`src/rtl/timer_share_ctrl.sv`:
```
// rtl/timer_share_ctrl.sv - round-robin time-sharing of one up-counter among N_REQ delay requesters
module timer_share_ctrl #(
  parameter int N_REQ       = 4,
  parameter int COUNT_WIDTH = 5
) (
  input  logic                         clk,
  input  logic                         rst,
  input  logic [N_REQ-1:0]             req,
  input  logic [N_REQ*COUNT_WIDTH-1:0] period_i,
  output logic [N_REQ-1:0]             gnt,
  output logic [N_REQ-1:0]             done,
  output logic                         busy,
  output logic                         cnt_clr,
  output logic                         cnt_en,
  input  logic [COUNT_WIDTH-1:0]       cnt_val
);

  localparam int IDX_W = (N_REQ > 1) ? $clog2(N_REQ) : 1;

  typedef enum logic [1:0] {
    IDLE  = 2'd0,
    CLEAR = 2'd1,
    COUNT = 2'd2,
    DONE  = 2'd3
  } state_t;

  state_t                 state;
  state_t                 state_nxt;
  logic [IDX_W-1:0]       ptr;
  logic [IDX_W-1:0]       idx_r;
  logic [IDX_W-1:0]       sel_idx;
  logic [IDX_W-1:0]       idx_inc;
  logic [COUNT_WIDTH-1:0] period_r;
  logic                   sel_found;
  logic                   at_period;
  logic                   withdrawn;
  logic                   advance_ptr;

  // First requester at or after ptr, wrapping modulo N_REQ.
  always_comb begin
    sel_found = 1'b0;
    sel_idx   = '0;
    for (int i = 0; i < N_REQ; i++) begin
      if (!sel_found && req[(int'(ptr) + i) % N_REQ]) begin
        sel_found = 1'b1;
        sel_idx   = IDX_W'((int'(ptr) + i) % N_REQ);
      end
    end
  end

  assign idx_inc     = (idx_r == IDX_W'(N_REQ - 1)) ? '0 : idx_r + 1'b1;
  assign at_period   = (cnt_val == period_r);
  assign withdrawn   = !req[idx_r];
  assign advance_ptr = (state == DONE) ||
                       (((state == CLEAR) || (state == COUNT)) && withdrawn);

  always_ff @(posedge clk or posedge rst) begin
    if (rst) begin
      state    <= IDLE;
      ptr      <= '0;
      idx_r    <= '0;
      period_r <= '0;
    end else begin
      state <= state_nxt;
      if ((state == IDLE) && sel_found) begin
        idx_r    <= sel_idx;
        period_r <= period_i[sel_idx*COUNT_WIDTH +: COUNT_WIDTH];
      end
      if (advance_ptr) begin
        ptr <= idx_inc;
      end
    end
  end

  // Withdrawal wins over reaching the period: a dropped request never sees done.
  always_comb begin
    state_nxt = state;
    case (state)
      IDLE:  if (sel_found) state_nxt = CLEAR;
      CLEAR: state_nxt = withdrawn ? IDLE : COUNT;
      COUNT: begin
        if (withdrawn) begin
          state_nxt = IDLE;
        end else if (at_period) begin
          state_nxt = DONE;
        end
      end
      DONE:  state_nxt = IDLE;
    endcase
  end

  always_comb begin
    gnt     = '0;
    done    = '0;
    busy    = 1'b0;
    cnt_clr = 1'b0;
    cnt_en  = 1'b0;
    case (state)
      IDLE: ;
      CLEAR: begin
        gnt[idx_r] = 1'b1;
        busy       = 1'b1;
        cnt_clr    = 1'b1;
      end
      COUNT: begin
        gnt[idx_r] = 1'b1;
        busy       = 1'b1;
        cnt_en     = !at_period;
      end
      DONE: begin
        gnt[idx_r]  = 1'b1;
        done[idx_r] = 1'b1;
        busy        = 1'b1;
      end
    endcase
  end

endmodule

```
`config.mk`:
```
export PLATFORM = asap7
export DESIGN_NAME = timer_share_ctrl
export DESIGN_NICKNAME = d
export VERILOG_FILES = /design/src/rtl/timer_share_ctrl.sv
export SDC_FILE = /design/constraint.sdc
export NUM_CORES = 1
export LEC_CHECK = 0
export BUFFER_PORTS_ARGS = -buffer_cell BUFx2_ASAP7_75t_R
export CORE_MARGIN = 3
export CORE_UTILIZATION = 45
export CORNER = WC
export CTS_CLUSTER_DIAMETER = 8
export CTS_CLUSTER_SIZE = 20
export DETAILED_ROUTE_END_ITERATION = 12
export PLACE_DENSITY = 0.77
export SYNTH_ARGS = -nofsm -noshare
export SYNTH_HDL_FRONTEND = slang
export SYNTH_SLANG_ARGS = --single-unit
export TNS_END_PERCENT = 1
```
`constraint.sdc`:
```
# times in ps, capacitances in fF
create_clock -name clk -period 340 [get_ports clk]
set_input_delay 17 -clock clk [delete_from_list [all_inputs] [get_ports clk]]
set_output_delay 17 -clock clk [all_outputs]
set_load 1 [all_outputs]
```
==> results of run 1 <==
where the power goes:
group	switching, W	internal [W]
Sequential	0.0000115	0.0000522
Clock	0.0000105	0.0000166
Combinational	0.0000811	0.000104
layout make-up:
cell class	instances	share of cell area [%]
clock buffers	4	2.12
well taps	38	5.56
multi-input cells	82	43.1
flip-flops and latches	11	20.9
repair buffers	59	22.4
inverters	15	3.51
tie cells	11	2.41
path summary, 6_finish.rpt:
path,startpoint,endpoint,slack (ps)
worst max-delay path,ptr[1],period_r[0],-47
worst min-delay path,rst,period_r[1],13
worst max register to register,ptr[1],period_r[0],-47
worst min register to register,ptr[0],ptr[0],137
max in group asynchronous,rst,ptr[0],291
min in group clk,period_i[12],period_r[2],17
per-stage QoR:
stage	hold WS, ps	std cells	instance area, µm²	util [%]	TNS [ps]
after floorplan	24.6	124	14.3	-	-257
after detailed placement	62.2	214	19.2	68.1	-283
after CTS	13.9	219	19.9	70.3	-338
after global placement	61.7	214	19.2	68.1	-231
after global routing	14.4	220	19.9	70.6	-484
final	13.0	220	19.9	70.6	-337
flip-flops by register name, indices dropped and copies added (netlist names):
name	cells
ptr	2
period_r	5
idx_r	2
state	2
worst min-delay path: cells and delay by family:
family	cells	cell delay [ps]
buffers and inverters	3	110
cells in the final DEF, fill, tap and decap left out, drive strengths merged, types with 6 or more instances in the layout:
cell type	synthesis	routed
AND2	20	20
DFFASRHQN	11	11
NOR2	7	7
INV	15	15
AO21	14	14
TIEHI	1	11
BUF	5	63
AND3	10	10
XNOR2	6	6
OA21	7	7
AO221	6	6
metal layers:
layer	GRT usage, %	vias to the layer above
M3	6.73	77
M7	0	-
M5	2.52	0
M2	6.33	633
M1	-	513
M4	2.09	28
M6	0	0
cell families after synthesis:
kind of cell           count (synthesis)
AO/OA/AOI/OAI                         33
XOR/XNOR                               6
buffers and inverters                 20
flip-flops                            11
other                                  1
AND/OR/NAND/NOR                       43
what timing repair did:
item / 4_1_cts / 5_1_grt
setup endpoints to repair: 13 / 15
gates resized for setup: 9 / 1
cloned: 0 / 0
hold buffers: 1 / 0
hold endpoints to repair: 11 / 0
setup buffers: 0 / 1
pin swaps: 5 / 0
==> impl_metrics.tcl, run 1 <==
set metrics [dict create \
    drt_wl_total_um 398 \
    ff2ff_path_depth 6 \
    m2_length_um 123 \
    ys.flop_type "DFFASRHQNx1" \
    synth_compound_area_share_pct 26.1 \
    ys_seq_elements 11 \
    cts-buffers-inserted 3 \
    setup_violations 13 \
    core-area_um2 28.3 \
    p_leak_nw 214 \
    syn_avg_cell_area_um2 0.122 \
    hpwl_um 352 \
    cts_sinks 11 \
    ys_seq_area_share_pct 30.0 \
    die_area_um2 134 \
    cts_tree "done" \
    dr.pass1.iters 2 \
    violations "negative setup slack" \
    row_count 19 \
    synthSimpleGateAreaFrac_pct 28.8 \
    rsz0062_at_grt "yes" \
    area.growth.synth_to_final_pct 43.5 \
    ir_drop_v 0.00888 \
    maxCapViolations 0 \
    fill_cells 181 \
    detailedPlace.worstSlack_ps -51.4 \
    worstMarginPinSlew_ps 146 \
    drc 0 \
    synth_xor_area_share_pct 6.93 \
    crit_cells 6 \
    syn_area_um2 13.9 \
    hp-class "in -> async" \
    highest_layer "M5" \
    track_usage_pct 3.57 \
    grt_overflow 0 \
    worst_slack_ps -47.4 \
    gp_congestion 0.504 \
    wl_per_cell_um 1.81 \
    grt_pass1_wl_um 617 \
    io_buffers 41 \
    end_kind "register" \
    boundaryPins 42 \
    netlist_instances 114 \
    cpMostUsedCell "AO21x1" \
    yosysTopAreaCellShare_pct 30.0 \
    cp-start-kind "register" \
    critical_path.cell_chain "AND2x2, AO21x1, AO221x2, BUFx2, AO21x1, AO221x1" \
    async_reset_ff_share_pct 100 \
    yosysUniqueCellTypes 21 \
    synth.most_common_cell "AND2x2" \
    synth_top_area_cell "DFFASRHQNx1" \
    slew_headroom_pct 54.4 \
    htree_levels 1 \
    grt_max_degree 12 \
    crit_buf_inv 1 \
    synth.area.top_cells "DFFASRHQNx1, AND2x2, AO21x1, XNOR2x2, AND3x1" \
    diodes 0 \
    power.density_mw_per_mm2 13800 \
    crit_required_ps 394 \
    die_w_um 11.6 \
    drive_gt1_share_pct 56.0 \
    cts.path.max_buffers 2 \
    drtIter0Drc 35 \
    seqCellArea_um2 4.17 \
    die_y_um 11.6 \
    start_util_pct 49.2 \
    period_needed_ps 387 \
    criticalPathCategory "reg -> reg" \
    multi_input_area_um2 8.60 \
    arrival_ps 441 \
    fin_crit_sh_pct 114 \
    slowest_stage "DFFASRHQNx1" \
    synth_comb_area_leader "simple AND/OR/NAND/NOR gates" \
    fin_skew_ps 4.44 \
    route.m4.wl_um 55 \
    power_w 0.000276 \
    status "complete, but fails checks" \
    path_clk_slew_ps 35 \
    grt_pass1_vias 1241 \
    final_hold_viol_count 0 \
    drtAntennaViolNets 0 \
    vias 1251 \
    viasPerCell 5.69 \
    nets 214 \
    synth_fa_ha_area_share_pct 0 \
    clk_latency_ps 60 \
    yosys_warnings 1 \
    cp_top_family "compound AO/OA/AOI/OAI gates" \
    critPathMaxStageDelay_ps 109 \
    m3_length_um 176 \
    slew_viol_final 0 \
    root_buffer "BUFx2" \
    fmax_mhz 2580 \
    critPathMaxFanout 5 \
    synthTopCellsByCount "AND2x2, INVx1, AO21x1" \
]
Power figures use the tool's default switching activity.
==> run 2: changes to the inputs <==
Settings changed: CORE_MARGIN 3 to not set, PLACE_DENSITY 0.77 to 0.75.
Clock period 340 ps to 410 ps, I/O delays scaled along.
==> run 2 against run 1 <==
  * Largest power group unchanged
  * Largest cell class unchanged
  * Combinational power decreased by 26%
  * Sequential power fell by 17%
  * Clock skew shrank 0.80 ps
  * Flip-flop and latch count unchanged
  * Cell area decreased by 5.0%
  * Routed wire length is 27% lower
  * Die area shrank 57%
  * The run now ends clean
  * Utilization down 6.9 points
  * Clock power shrank 41%
  * Setup slack improved by 66 ps
==> impl_metrics.tcl, run 2 (synthesis gave the netlist of run 1 again) <==
set metrics [dict create \
    fin_skew_ps 3.64 \
    dr.pass1.iters 2 \
    grt_pass1_vias 1213 \
    largest_register "period_r" \
    cts.path.max_buffers 2 \
    die_area_um2 57.1 \
    grt_pass1_wl_um 478 \
    worst_slack_ps 18.9 \
    fmax_mhz 2560 \
    p_leak_nw 193 \
    start_util_pct 46.7 \
    power_w 0.000206 \
    boundaryPins 42 \
    track_usage_pct 6.38 \
    drtIter0Drc 17 \
    path_clk_slew_ps 32 \
    io_buffers 41 \
    drc 0 \
    maxCapViolations 0 \
    area.growth.synth_to_final_pct 36.4 \
    crit_required_ps 463 \
    slew_headroom_pct 52.9 \
    fin_crit_sh_pct 95.4 \
    viasPerCell 5.55 \
    hp-class "in -> async" \
    diodes 0 \
    grt_overflow 0 \
    critPathMaxFanout 8 \
    core-area_um2 29.7 \
    final_common_cell "BUFx2" \
    most-common-layout-cells "BUFx2, AND2x2, INVx1" \
    drt_wl_total_um 290 \
    die_w_um 7.56 \
    placed_cells 207 \
    cts_sinks 11 \
    criticalPathCategory "reg -> reg" \
    row_count 20 \
    drive_gt1_share_pct 52.3 \
    drtAntennaViolNets 0 \
    fill_cells 179 \
    htree_levels 1 \
    nets 204 \
    power.density_mw_per_mm2 10900 \
    gp_congestion 0.519 \
    detailedPlace.worstSlack_ps 10.3 \
    multi_input_area_um2 8.60 \
    slew_viol_final 0 \
    largest_reg_flops 5 \
    cp-start-kind "register" \
    arrival_ps 444 \
    ir_drop_v 0.00613 \
    end_kind "register" \
    vias 1176 \
    setup_violations 0 \
    final_cells 212 \
    whs_ps 19.0 \
    period_needed_ps 391 \
    clk_latency_ps 59 \
    worstMarginPinSlew_ps 151 \
    hpwl_um 255 \
    seqCellArea_um2 4.17 \
    rsz0062_at_grt "no" \
    die_y_um 7.56 \
    root_buffer "BUFx2" \
    cts-buffers-inserted 3 \
    tns_ps 0 \
    cts_tree "done" \
    wl_per_cell_um 1.37 \
    final_hold_viol_count 0 \
    status "finished, final reports clean" \
    grt_max_degree 12 \
]
[run 2: cell count changes in the layout (fill, tap and decap cells not counted), sizes merged]
cell | before | now
BUF | 63 | 53
[run 2: report_power, final]
part | switching, W | total [W] | leakage, nW | internal [W]
logic | 0.0000616 | 0.000137 | 163 | 0.0000750
clock network | 0.00000829 | 0.0000160 | 3.77 | 0.00000768
registers | 0.00000968 | 0.0000530 | 26.2 | 0.0000433
[run 2: layout make-up]
cell class | count | share of cell area (%)
Multi-Input combinational cell | 82 | 45.4
Clock buffer | 4 | 1.54
Tap cell | 40 | 6.15
Inverter | 15 | 3.46
Sequential cell | 11 | 22.0
Tie cell | 11 | 2.54
Timing Repair Buffer | 49 | 18.9
[run 2: worst max-delay path, cell delays in order (launching register included)]
cell and delay (ps):
DFFASRHQNx1 108, AND2x2 44, AO21x1 37, AO221x2 75, AND2x4 38, OA21x2 35
AO221x1 46
[run 2: timing repair]
| action | CTS | global route |
|---|---|---|
| hold endpoints to repair | 11 | 0 |
| setup buffers | 0 | 0 |
| hold buffers | 1 | 0 |
| setup endpoints to repair | 0 | 3 |
| resized for setup | 0 | 1 |
[run 2: routing by layer]
layer	track usage [%]	vias to the layer above	routed length, µm
M7	0	-	0
M6	0	0	0
M5	3.52	0	18
M4	2.88	20	32
M3	12.4	71	134
M2	12.6	592	104
M1	-	493	-
[run 2: metrics by stage]
| step | instance area (µm²) | util (%) |
|---|---|---|
| floorplan | 14.3 | - |
| global placement | 18.6 | 62.5 |
| detailed placement | 18.6 | 62.5 |
| CTS | 18.9 | 63.7 |
| global route | 19.0 | 63.7 |
| finish | 19.0 | 63.7 |
[run 2: final timing paths]
| kind | from | endpoint | slack (ps) | cells past startpoint |
|---|---|---|---|---|
| worst max-delay path | ptr[1] | period_r[2] | 19 | 6 |
| worst min-delay path | rst | period_r[2] | 19 | 3 |
| worst max register to register | ptr[1] | period_r[2] | 19 | 6 |
| worst min register to register | period_r[4] | period_r[4] | 120 | 2 |
| max in group asynchronous | rst | ptr[0] | 355 | 3 |
| min in group clk | period_i[13] | period_r[3] | 23 | 3 |
==> run 3: changes to the inputs <==
Settings changed: CORE_UTILIZATION 45 to 50, PLACE_DENSITY 0.75 to 0.8.
==> run 3 against run 2 <==
  * Routed wire length grew 6.6%
  * Flip-flop and latch count stayed put
  * Utilization rose by 6.6 points
  * Via count up 4.1%
  * Die area shrank 7.4%
  * Hold slack got worse by 0.37 ps
==> impl_metrics.tcl, run 3 (synthesis gave the netlist of run 1 again) <==
set metrics [dict create \
    setup_violations 0 \
    status "finished, final reports clean" \
    wl_per_cell_um 1.47 \
    ff2ff_path_depth 6 \
    arrival_ps 443 \
    ff2ff_setup_slack_ps 18 \
    clk_latency_ps 59 \
    drtAntennaViolNets 0 \
    drt_wl_total_um 309 \
    worstMarginPinSlew_ps 150 \
    criticalPathCategory "reg -> reg" \
    slew_viol_final 0 \
    vias 1224 \
    fin_util_pct 70.4 \
    grt_pass1_wl_um 516 \
    grt_max_degree 12 \
    drive_gt1_share_pct 52.3 \
    grt_overflow 0 \
    ir_drop_v 0.00593 \
    die_y_um 7.27 \
    io_buffers 41 \
    largest_reg_flops 5 \
    path_clk_slew_ps 34 \
    hpwl_um 267 \
    rsz0062_at_grt "no" \
    boundaryPins 42 \
    diodes 0 \
    p_leak_nw 194 \
    end_kind "register" \
    period_needed_ps 392 \
    regToRegStartpoint "ptr[1]" \
    dr.pass1.iters 2 \
    die_w_um 7.27 \
    cts-buffers-inserted 3 \
    nets 204 \
    area.growth.synth_to_final_pct 36.1 \
    die_area_um2 52.9 \
    core-area_um2 26.9 \
    fin_skew_ps 5.30 \
    r2r-end "period_r[1]" \
    most-common-layout-cells "BUFx2, AND2x2, INVx1" \
    cts.path.max_buffers 2 \
    drtIter0Drc 41 \
    crit_required_ps 461 \
    final_cell_area_um2 18.9 \
    hp-class "in -> async" \
    fmax_mhz 2550 \
    row_count 19 \
    start_util_pct 51.7 \
    gp_congestion 0.491 \
    power.density_mw_per_mm2 11000 \
    cts_sinks 11 \
    final_common_cell "BUFx2" \
    maxCapViolations 0 \
    dpl-instance-area_um2 18.4 \
    grt_pass1_vias 1238 \
    cts_tree "done" \
    slew_headroom_pct 53.1 \
    tns_ps 0 \
    fin_crit_sh_pct 95.5 \
    largest_register "period_r" \
    track_usage_pct 7.65 \
    viasPerCell 5.83 \
    drc 0 \
    root_buffer "BUFx2" \
    power_w 0.000207 \
    critPathMaxFanout 8 \
    cp-start-kind "register" \
    htree_levels 1 \
    final_hold_viol_count 0 \
]
-- run 3: cell types whose count changed in the layout (fill, tap and decap cells not counted) --
cell   delta
BUFx2     -1
BUFx3     +1
-- run 3: per-layer routing --
layer  wire [µm]  track usage, %  vias up  part of all wire (%)
M1             -               -      493                     -
M2           101            14.9      635                    33
M3           150            15.3       76                    49
M4            36            3.90       20                    12
M5            20            3.65        0                   6.5
M6             0               0        0                     0
M7             0               0        -                     0
-- run 3: worst max path at each step --
| stage | to | start | cells after the start |
|---|---|---|---|
| floorplan | period_r[3] | ptr[1] | 7 |
| global placement | period_r[2] | ptr[1] | 6 |
| detailed placement | period_r[2] | ptr[1] | 6 |
| CTS | period_r[1] | ptr[1] | 6 |
| global route | period_r[1] | ptr[1] | 6 |
| finish | period_r[1] | ptr[1] | 6 |
-- run 3: where the power goes --
group	switching [W]	internal, W
clock	0.00000825	0.00000768
sequential	0.00000987	0.0000433
combinational	0.0000627	0.0000754
-- run 3: worst max-delay path, cell delays in order (launching register included) --
cell and delay (ps):
DFFASRHQNx1 105, AND2x2 43, AO21x1 38, AO221x2 76
AND2x4 38, OA21x2 35, AO221x1 46
-- run 3: area by class of cell --
type / instances / area, µm²
clock buffers: 4 / 0.292
fillers: 168 / 7.96
inverters: 15 / 0.656
multi-input cells: 82 / 8.60
flip-flops and latches: 11 / 4.17
well taps: 38 / 1.11
tie cells: 11 / 0.481
repair buffers: 49 / 3.60
-- run 3: metrics by stage --
step / cells / setup slack, ps / hold slack (ps)
4_1_cts: 210 / 7.90 / 19.2
3_3_place_gp: 204 / 8.88 / 64.6
3_5_place_dp: 204 / 2.14 / 66.0
5_1_grt: 210 / 10.9 / 21.6
2_1_floorplan: 124 / 25.3 / 28.1
6_report: 210 / 18.3 / 18.6
-- run 3: what timing repair did --
| item | 4_1_cts | 5_1_grt |
|---|---|---|
| resized for setup | 0 | 1 |
| endpoints found under the setup margin | 3 | 3 |
| hold buffers | 1 | 0 |
| pin swaps | 0 | 0 |
| hold endpoints to repair | 11 | 0 |
| setup buffers | 1 | 0 |
